**config.mk**
```make
export PLATFORM = ihp-sg13g2
export DESIGN_NAME = dmem_arbiter
export DESIGN_NICKNAME = d
export VERILOG_FILES = /design/src/rtl/dmem_arbiter.sv
export SDC_FILE = /design/constraint.sdc
export NUM_CORES = 1
export LEC_CHECK = 0
export ABC_AREA = 1
export BUFFER_PORTS_ARGS = -buffer_cell sg13g2_buf_4
export CAP_MARGIN = 25
export CORE_MARGIN = 17
export CORE_UTILIZATION = 44
export DETAILED_ROUTE_END_ITERATION = 10
export PLACE_DENSITY_LB_ADDON = 0.08
export SYNTH_ARGS = -nofsm -noshare
export SYNTH_HDL_FRONTEND = slang
export SYNTH_SLANG_ARGS = --single-unit
```
**constraint.sdc**
```tcl
create_clock -name clock -period 1.4 [get_ports clock]
set_input_delay 0.14 -clock clock [delete_from_list [all_inputs] [get_ports clock]]
set_output_delay 0.14 -clock clock [all_outputs]
set_load 0.01 [all_outputs]
```
**src/rtl/dmem_arbiter.sv**
```systemverilog
// Two-port round-robin arbiter in front of the single-port data memory (dmemory).
// Port 0 is the core load/store unit and port 1 is the debug/DMA loader. Each accepted
// request takes three cycles: IDLE (handshake), ACCESS (memory cycle), RESP (capture).
// Requests are checked for range and alignment. A rejected request never writes memory.
module dmem_arbiter #(
    parameter logic [31:0] BASE      = 32'h01000000,
    parameter int unsigned MEM_DEPTH = 32
) (
    input  logic        clock,
    input  logic        reset,

    input  logic        req0_valid,
    output logic        req0_ready,
    input  logic        req0_rw,
    input  logic [1:0]  req0_size,
    input  logic [31:0] req0_addr,
    input  logic [31:0] req0_wdata,
    output logic        resp0_valid,
    output logic [31:0] resp0_rdata,
    output logic        resp0_err,

    input  logic        req1_valid,
    output logic        req1_ready,
    input  logic        req1_rw,
    input  logic [1:0]  req1_size,
    input  logic [31:0] req1_addr,
    input  logic [31:0] req1_wdata,
    output logic        resp1_valid,
    output logic [31:0] resp1_rdata,
    output logic        resp1_err,

    output logic        mem_read_write,
    output logic [1:0]  mem_access_size,
    output logic [31:0] mem_address,
    output logic [31:0] mem_data_in,
    input  logic [31:0] mem_data_out
);

    // Range checks run in 33 bits so address arithmetic near 2^32 cannot wrap into range.
    localparam logic [32:0] Base33  = {1'b0, BASE};
    localparam logic [32:0] Depth33 = 33'(MEM_DEPTH);

    typedef enum logic [1:0] {StIdle, StAccess, StResp} state_e;

    state_e      state_q;
    logic        last_grant_q;
    logic        id_q;
    logic        rw_q;
    logic        err_q;
    logic [1:0]  size_q;
    logic [31:0] addr_q;
    logic [31:0] wdata_q;

    logic        any_valid;
    logic        grant_id;
    logic        handshake;
    logic        sel_rw;
    logic [1:0]  sel_size;
    logic [31:0] sel_addr;
    logic [31:0] sel_wdata;
    logic [32:0] sel_bytes;
    logic [32:0] sel_end;
    logic        misaligned;
    logic        out_of_range;
    logic        sel_err;
    logic [31:0] rdata_masked;
    logic [31:0] rdata_resp;

    // Round-robin grant: a lone requester wins, on a tie the port not granted last wins.
    always_comb begin
        any_valid  = req0_valid | req1_valid;
        grant_id   = (req0_valid & req1_valid) ? ~last_grant_q : req1_valid;
        req0_ready = (state_q == StIdle) & any_valid & ~grant_id & ~reset;
        req1_ready = (state_q == StIdle) & any_valid & grant_id & ~reset;
        handshake  = req0_ready | req1_ready;
    end

    // Select the granted request and classify it as good or rejected.
    always_comb begin
        sel_rw    = grant_id ? req1_rw    : req0_rw;
        sel_size  = grant_id ? req1_size  : req0_size;
        sel_addr  = grant_id ? req1_addr  : req0_addr;
        sel_wdata = grant_id ? req1_wdata : req0_wdata;
        case (sel_size)
            2'd0:    sel_bytes = 33'd1;
            2'd1:    sel_bytes = 33'd2;
            default: sel_bytes = 33'd4;
        endcase
        misaligned   = ((sel_size == 2'd1) & sel_addr[0]) |
                       (sel_size[1] & (sel_addr[1:0] != 2'b00));
        // sel_end is meaningless when the address is below BASE, but that case is
        // already rejected by the first term.
        sel_end      = {1'b0, sel_addr} - Base33 + sel_bytes;
        out_of_range = ({1'b0, sel_addr} < Base33) | (sel_end > Depth33);
        sel_err      = misaligned | out_of_range;
    end

    // Zero-extend the registered memory word to the latched access size.
    always_comb begin
        case (size_q)
            2'd0:    rdata_masked = {24'b0, mem_data_out[7:0]};
            2'd1:    rdata_masked = {16'b0, mem_data_out[15:0]};
            default: rdata_masked = mem_data_out;
        endcase
        rdata_resp = (!rw_q && !err_q) ? rdata_masked : 32'b0;
    end

    // Memory drive: latched request always presented, write strobe only during ACCESS.
    assign mem_read_write  = (state_q == StAccess) & rw_q & ~err_q & ~reset;
    assign mem_access_size = size_q;
    assign mem_address     = addr_q;
    assign mem_data_in     = wdata_q;

    // Request FSM with registered single-cycle response outputs.
    always_ff @(posedge clock) begin
        if (reset) begin
            state_q      <= StIdle;
            last_grant_q <= 1'b1;
            id_q         <= 1'b0;
            rw_q         <= 1'b0;
            err_q        <= 1'b0;
            size_q       <= 2'd0;
            addr_q       <= 32'b0;
            wdata_q      <= 32'b0;
            resp0_valid  <= 1'b0;
            resp0_rdata  <= 32'b0;
            resp0_err    <= 1'b0;
            resp1_valid  <= 1'b0;
            resp1_rdata  <= 32'b0;
            resp1_err    <= 1'b0;
        end else begin
            resp0_valid <= 1'b0;
            resp0_rdata <= 32'b0;
            resp0_err   <= 1'b0;
            resp1_valid <= 1'b0;
            resp1_rdata <= 32'b0;
            resp1_err   <= 1'b0;
            case (state_q)
                StIdle: begin
                    if (handshake) begin
                        id_q         <= grant_id;
                        rw_q         <= sel_rw;
                        size_q       <= sel_size;
                        addr_q       <= sel_addr;
                        wdata_q      <= sel_wdata;
                        err_q        <= sel_err;
                        last_grant_q <= grant_id;
                        state_q      <= StAccess;
                    end
                end
                StAccess: begin
                    state_q <= StResp;
                end
                StResp: begin
                    if (id_q) begin
                        resp1_valid <= 1'b1;
                        resp1_err   <= err_q;
                        resp1_rdata <= rdata_resp;
                    end else begin
                        resp0_valid <= 1'b1;
                        resp0_err   <= err_q;
                        resp0_rdata <= rdata_resp;
                    end
                    state_q <= StIdle;
                end
                default: begin
                    state_q <= StIdle;
                end
            endcase
        end
    end

endmodule

```
==> impl_metrics.ini, run 1 <==
[outcome]
status = complete, but fails checks
violations = fanout limit, setup timing

[floorplan]
nWellTaps = 0
die-height_microns = 197
start_util_pct = 45.4
die_area_sq_um = 38900
pin_count = 307
core_area_sq_um = 25800
die_w_microns = 197
rows = 42

[sta]
relSlewSlack_pct = 87.3
setup_slack_ps = -127
rsz0062_at_grt = yes
drv_fanout = 1
fin_tns_setup_ps = -135
fmax_mhz = 655
period_minus_slack_ps = 1530
period_share_pct = 109
finalSetupViolations = 2
hold_viol = 0
skew_ps = 11.9
max_slew.worst_pin.slew_ps = 320
slew_violations = 0

[placement]
dpl.hpwl_microns = 25600
placedCellCount = 1217
gp_congestion = 0.603
portBuffers = 306

[cts]
path_clk_slew_ps = 30
cts_sinks = 140
htreeDepth = 5
clk_latency_ps = 380
numCtsBuffers = 49
clockBufferDepth = 3
cts_tree = built
root_buffer = buf_8

[critical_path]
r2r_cells = 19
crit_arrival_ps = 1780
r2r_setup_slack_ps = -130
required_ps = 1650
r2r_start = last_grant_q$_SDFFE_PP1P_
crit_fanout = 8
startpoint_type = flip-flop
critPathLaunch = last_grant_q$_SDFFE_PP1P_
crit_type = reg2reg
reg2reg_to = err_q$_SDFFE_PP0P_
end_kind = flip-flop

[detailed_routing]
vias = 7117
drt-pass1-iter-count = 5
route.metal3.wl_microns = 15600
ant_nets = 0
post_drt_wl_per_cell_microns = 27.3
metal2Wirelength_microns = 21000
drc = 0
viasPerCell = 5.12
wl_microns = 37900
wl_metal4_microns = 1320
drt_iter0_markers = 430

[global_route]
antenna_found_initial = 0
grt-ovfl-total = 0
grt_first_pass_wirelength_microns = 56300
grt_max_degree = 17
grt_use_total_pct = 13.0
grt_pass1_vias = 7322

[layout]
final_cells = 1389
finalNetCount = 1549
final_common_cell = buf_4
antennaDiodeCount = 0
num-fill-cells = 897
seq_area_sq_um = 6860
drive_gt1_share_pct = 33.3
areaGrowthSynthToFinish_pct = 83.8
multiInputGateArea_sq_um = 4040
utilization_pct = 83.5
mostFrequentLayoutCells = 309 x buf_4, 140 x tiehi, 139 x dfrbpq_1, 106 x buf_1, 103 x nand2_1

[synthesis]
syn-cell-area_sq_um = 11700
syn_inst = 687
ys_seq_area_share_pct = 58.5
ys_seq_elements = 140
avgSynthCellArea_sq_um = 17.1
synth.distinct_cells = 29
ys_warn_count = 1

[worst_hold_path]
worstHoldStart = req1_wdata[13]
min_delay_path_depth = 4
min_to = mem_data_in[13]$_SDFFE_PP0P_
hold_path.class = in2reg

[power]
leakagePower_nw = 514
power_density_nw_per_um2 = 568
ir_drop_v = 0.0114

[job]
maxCapViolations = 0
-- what timing repair did --
item                                    CTS  global route
setup buffers                            14             5
hold buffers                             94             1
cloned                                    0             0
hold endpoints to repair                 99             1
endpoints found under the setup margin    3            30
gates resized for setup                  26            11
pin swaps                                11            10
-- routing by layer --
layer   vias to the layer above  track usage, %  share of wire [%]
Metal5                        -               0                  0
Metal2                     3267            34.5                 55
Metal4                        2           0.364                3.5
Metal1                     3655               -                  -
Metal3                      193            18.8                 41
-- logic make-up after synthesis --
logic type             after synthesis  share of synthesized area, %
DFF                                140                          58.5
other                                1                        0.0619
AOI/OAI and AO/OA                  115                          9.61
and+or+nand+nor                    317                          24.4
buffers and inverters              114                          7.44
-- how the worst max path moves through the flow --
stage / to / slack, ps / cells after the start
2_1_floorplan: err_q$_SDFFE_PP0P_ / 30 / 16
3_3_place_gp: err_q$_SDFFE_PP0P_ / -140 / 16
3_5_place_dp: err_q$_SDFFE_PP0P_ / -170 / 16
4_1_cts: err_q$_SDFFE_PP0P_ / -90 / 18
5_1_grt: err_q$_SDFFE_PP0P_ / -250 / 18
6_report: err_q$_SDFFE_PP0P_ / -130 / 19
-- registers in the layout, summed over array words and instances (netlist names) --
signal / count
resp1_err: 1
resp0_err: 1
err_q: 1
resp0_rdata: 32
resp0_valid: 1
resp1_rdata: 32
mem_address: 32
rw_q: 1
resp1_valid: 1
state_q: 2
last_grant_q: 1
id_q: 1
mem_data_in: 32
mem_access_size: 2
-- synthesized netlist by cell type, drive strengths merged --
master | instances | area share [%]
tiehi | 1 | 0.062
nand2 | 131 | 8.8
a21oi | 35 | 2.8
nand2b | 27 | 2.6
nor4 | 20 | 1.9
nor2b | 11 | 1.0
a221oi | 4 | 0.50
nand4 | 2 | 0.19
nand3 | 23 | 1.8
nor2 | 39 | 2.8
inv | 68 | 3.2
o21ai | 47 | 3.6
buf | 46 | 4.3
a22oi | 29 | 2.7
nand3b | 10 | 1.1
dfrbpq | 140 | 58
nor3 | 52 | 4.1
and3 | 2 | 0.22
-- power breakdown --
| part | switching, mW | internal (mW) |
|---|---|---|
| sequential | 0.0789 | 5.66 |
| clock | 1.50 | 3.41 |
| combinational | 0.694 | 0.895 |
| total | 2.27 | 9.96 |
-- layout make-up --
class | count | share of cell area, %
Timing Repair Buffer | 548 | 35.7
Sequential cell | 140 | 31.8
Multi-Input combinational cell | 432 | 18.7
Clock buffer | 49 | 6.98
Tie cell | 140 | 4.71
Inverter | 68 | 1.75
Clock inverter | 12 | 0.303
-- metrics by stage --
stage	area, sq um	power, mW	hold slack, ps	setup WS (ps)
after floorplan	12700	6.30	224	32.0
after global placement	18000	7.03	269	-142
after detailed placement	18000	7.05	268	-167
after CTS	21400	12.2	0.606	-92.7
after global routing	21600	12.6	33.8	-250
final	21600	12.2	23.8	-127
-- worst max-delay path, cell delays in order (launching register included) --
cell and delay [ps]:
dfrbpq_2 180, nand2_2 50, nand2_2 80, buf_8 100, buf_16 80, buf_16 70, nand2b_2 30, nand2_2 50
nor2_2 70, nand2_2 50, nor2b_2 60, buf_2 90, buf_1 60, nand3_1 90, nor3_2 100, nor2_2 60
nor2_2 50, nand2_2 50, nand2_2 30, nand2_2 40
(Power assumes the default switching activity.)
==> inputs of run 2 (changes only) <==
CAP_MARGIN = 20   (was 25)
CORE_ASPECT_RATIO = 0.75   (was unset)
==> impl_metrics.ini, run 2 (synthesized netlist as in run 1, its figures left out) <==
[cts]
root_buffer = buf_8
cts_tree = built
clockBufferDepth = 3
path_clk_slew_ps = 30
cts_sinks = 140
numCtsBuffers = 49
clk_latency_ps = 380
htreeDepth = 5

[worst_hold_path]
hold_path.class = in2reg

[sta]
drv_fanout = 1
finalSetupViolations = 1
hold_ws_ps = 16.9
rsz0062_at_grt = yes
fmax_mhz = 660
period_share_pct = 108
hold_viol = 0
slew_violations = 0
relSlewSlack_pct = 90.4
period_minus_slack_ps = 1520
max_slew.worst_pin.slew_ps = 240
fin_tns_setup_ps = -115
setup_slack_ps = -115
skew_ps = 19.1

[floorplan]
die-height_microns = 175
rows = 36
nWellTaps = 0
start_util_pct = 45.8
core_area_sq_um = 25600
die_w_microns = 223
pin_count = 307
die_area_sq_um = 39000

[critical_path]
crit_arrival_ps = 1760
end_kind = flip-flop
startpoint_type = flip-flop
crit_type = reg2reg
required_ps = 1640
crit_fanout = 8

[layout]
final_common_cell = buf_4
multiInputGateArea_sq_um = 4100
num-fill-cells = 923
utilization_pct = 82.6
mostFrequentLayoutCells = 308 x buf_4, 140 x tiehi, 139 x dfrbpq_1, 93 x buf_1, 89 x dlygate4sd3_1
antennaDiodeCount = 0
final_cells = 1363
drive_gt1_share_pct = 34.6
finalNetCount = 1523
areaGrowthSynthToFinish_pct = 80.4
seq_area_sq_um = 6860

[global_route]
grt_max_degree = 17
grt_pass1_vias = 7431
grt-ovfl-total = 0
grt_first_pass_wirelength_microns = 57900
antenna_found_initial = 0
grt_use_total_pct = 13.2

[detailed_routing]
vias = 7112
drt-pass1-iter-count = 5
viasPerCell = 5.22
post_drt_wl_per_cell_microns = 28.8
ant_nets = 0
drc = 0
drt_iter0_markers = 384
wl_microns = 39200

[placement]
gp_congestion = 0.601
dpl.hpwl_microns = 26600
placedCellCount = 1204
portBuffers = 306

[power]
ir_drop_v = 0.00876
leakagePower_nw = 513
power_density_nw_per_um2 = 577
power.total_mw = 12.2

[outcome]
status = complete, but fails checks
violations = fanout limit, setup timing

[job]
maxCapViolations = 0
[run 2: cell count changes in the layout (fill, tap and decap cells not counted), moves of 6 or more]
cell           previous run  this run
nand2_1                 103        87
nand2_2                  28        44
buf_1                   106        93
buf_16                   24        18
dlygate4sd3_1            95        89
[run 2: worst max-delay path, stage by stage, from the launching register on]
cell and delay, ps:
dfrbpq_2 180, nand2_2 50, nand2_2 90, buf_8 110, buf_8 90, nand2b_2 40, nand2_2 60, nor2_2 80
nand2_2 80, nor2_2 70, nand3_1 80, buf_4 110, nor3_1 90, nor2_1 60, nor2_2 60, nor2_2 40
nand2_2 30, nand2_2 50, nand2_2 40
[run 2: power by group]
| group | internal, mW | switching [mW] |
|---|---|---|
| Clock | 3.41 | 1.52 |
| Sequential | 5.66 | 0.0825 |
| Combinational | 0.836 | 0.702 |
[run 2: per-stage QoR]
stage	cell area [sq um]	setup slack, ps
finish	21200	-115
global route	21200	-256
CTS	21100	-99.4
detailed placement	17800	-152
global placement	17800	-85.8
floorplan	12700	32.0
[run 2: final timing paths]
path                                                 from                      endpoint  slack, ps  depth (start not counted)
worst max-delay path            last_grant_q$_SDFFE_PP1P_            err_q$_SDFFE_PP0P_       -120                         18
worst max register to register  last_grant_q$_SDFFE_PP1P_            err_q$_SDFFE_PP0P_       -120                         18
worst min-delay path                       req0_wdata[27]  mem_data_in[27]$_SDFFE_PP0P_         20                          3
worst min register to register          id_q$_SDFFE_PP0P_        resp0_valid$_SDFF_PP0_        270                          1
[run 2: timing repair]
item	in CTS	in global routing
pin swaps	4	10
hold endpoints to repair	97	0
endpoints found under the setup margin	3	9
setup buffers	8	1
resized for setup	34	13
hold buffers	89	0
[run 2: final cells by class]
cell class,instances,area share (%)
Clock inverter,12,0.309
Inverter,68,1.77
Tie cell,140,4.80
Multi-Input combinational cell,432,19.4
Clock buffer,49,7.11
Timing Repair Buffer,522,34.2
Sequential cell,140,32.4
[run 2: routing by layer]
metal / vias up / part of all wire (%) / GRT usage [%] / wire length [microns]
Metal1: 3602 / - / - / -
Metal2: 3251 / 54 / 34.2 / 21200
Metal3: 251 / 42 / 19.6 / 16300
Metal4: 8 / 4.2 / 0.433 / 1670
Metal5: - / 0.092 / 0 / 36
==> inputs of run 3 (changes only) <==
REMOVE_ABC_BUFFERS = 1   (was unset)
SKIP_CTS_REPAIR_TIMING = 1   (was unset)
==> impl_metrics.ini, run 3 (synthesized netlist as in run 1, its figures left out) <==
[floorplan]
die-height_microns = 175
rows = 36
die_w_microns = 223
core_area_sq_um = 25600
pin_count = 307
die_area_sq_um = 39000
start_util_pct = 45.8
nWellTaps = 0

[detailed_routing]
route.metal3.wl_microns = 15200
metal2Wirelength_microns = 20900
wl_microns = 37100
drc = 0
wl_metal4_microns = 1030
drt-pass1-iter-count = 4
viasPerCell = 5.06
post_drt_wl_per_cell_microns = 26.8
ant_nets = 0
vias = 6991
drt_iter0_markers = 415

[power]
internal_power_mw = 9.94
pwr-share-seq_pct = 47.1
leakagePower_nw = 507
power_density_nw_per_um2 = 571
switchingPower_mw = 2.25
p_comb_share_pct = 12.9
power.total_mw = 12.2
switching_share_pct = 18.5
clock_power_share_pct = 40.0
ir_drop_v = 0.0311

[critical_path]
critPathLaunch = last_grant_q$_SDFFE_PP1P_
crit_type = reg2reg
startpoint_type = flip-flop
r2r_start = last_grant_q$_SDFFE_PP1P_
required_ps = 1650
end_kind = flip-flop
crit_fanout = 8
crit_arrival_ps = 1780
r2r_cells = 18

[worst_hold_path]
min_delay_path_depth = 3
worstHoldStart = req0_wdata[14]
hold_path.class = in2reg

[job]
maxCapViolations = 0

[outcome]
status = complete, but fails checks
violations = hold timing, fanout limit, setup timing

[layout]
mostFrequentLayoutCells = 308 x buf_4, 140 x tiehi, 139 x dfrbpq_1, 108 x buf_1, 95 x nand2_1
finalNetCount = 1542
final_cells = 1382
drive_gt1_share_pct = 34.8
utilization_pct = 83.4
design_area_sq_um = 21400
final_common_cell = buf_4
antennaDiodeCount = 0
num-fill-cells = 894
areaGrowthSynthToFinish_pct = 82.1

[cts]
clockBufferDepth = 3
numCtsBuffers = 49
clk_latency_ps = 360
root_buffer = buf_8
htreeDepth = 5
cts_sinks = 140
path_clk_slew_ps = 30
cts_tree = built

[sta]
drv_fanout = 1
hold_viol = 1
period_minus_slack_ps = 1530
hold_ws_ps = -4.36
period_share_pct = 109
slew_violations = 0
finalSetupViolations = 1
fin_tns_setup_ps = -133
skew_ps = 10.2
setup_slack_ps = -133
relSlewSlack_pct = 89.1
fmax_mhz = 652
max_slew.worst_pin.slew_ps = 274
rsz0062_at_grt = yes

[global_route]
grt_max_degree = 17
grt_use_total_pct = 10.8
grt_pass1_vias = 6881
antenna_found_initial = 0
grt-ovfl-total = 0
grt_first_pass_wirelength_microns = 48200

[placement]
placedCellCount = 1223
gp_congestion = 0.608
dpl.hpwl_microns = 26200
placed_cell_area_sq_um = 18100
portBuffers = 306
run 3: changes by cell type in the layout (fill, tap and decap cells not counted), sizes merged:
cell,change
buf,+31
dlygate4sd3,-12
run 3: power by group through the flow:
stage | clock (mW) | combinational, mW | sequential (mW)
finish | 4.88 | 1.57 | 5.74
global placement | 0 | 1.30 | 5.77
CTS | 4.90 | 1.33 | 5.73
floorplan | 0 | 0.437 | 5.78
detailed placement | 0 | 1.31 | 5.77
global route | 5.12 | 1.69 | 5.75
run 3: final cells by class:
| cell class | count | area [sq um] | share of cell area, % |
|---|---|---|---|
| Clock buffer | 49 | 1500 | 7.04 |
| Clock inverter | 12 | 65.3 | 0.306 |
| Multi-Input combinational cell | 432 | 4070 | 19.0 |
| Inverter | 68 | 374 | 1.75 |
| Tie cell | 140 | 1020 | 4.76 |
| Sequential cell | 140 | 6860 | 32.1 |
| Timing Repair Buffer | 541 | 7470 | 35.0 |
run 3: worst max-delay path: stages, from the launching register on:
cell	delay [ps]
dfrbpq_2	190
nand2_2	60
nand2_2	100
buf_8	120
buf_16	80
nand2_1	70
nand2_2	50
nand2_2	60
nor2_2	60
nand2_1	70
nor2_2	90
buf_1	90
nand3_1	90
nor3_2	90
nor2_2	60
nor2_2	50
nand2_2	50
nand2_2	30
nand2_2	40
run 3: layer usage:
| metal | global-route usage (%) | up-vias | share of wire (%) |
|---|---|---|---|
| Metal1 | - | 3644 | - |
| Metal2 | 26.0 | 3172 | 56 |
| Metal3 | 17.5 | 175 | 41 |
| Metal4 | 0.422 | 0 | 2.8 |
| Metal5 | 0 | - | 0 |
run 3: worst paths after layout:
| kind | to | slack [ps] |
|---|---|---|
| worst max-delay path | err_q$_SDFFE_PP0P_ | -130 |
| worst min-delay path | mem_data_in[14]$_SDFFE_PP0P_ | -4 |
| worst max register to register | err_q$_SDFFE_PP0P_ | -130 |
| worst min register to register | resp0_valid$_SDFF_PP0_ | 260 |
run 3: per-stage QoR:
step                      hold slack (ps)  setup slack (ps)
after floorplan                       193              -985
after global placement                265              -116
after detailed placement              266              -179
after CTS                           -78.2              -195
after global routing                -10.7              -260
final                               -4.36              -133
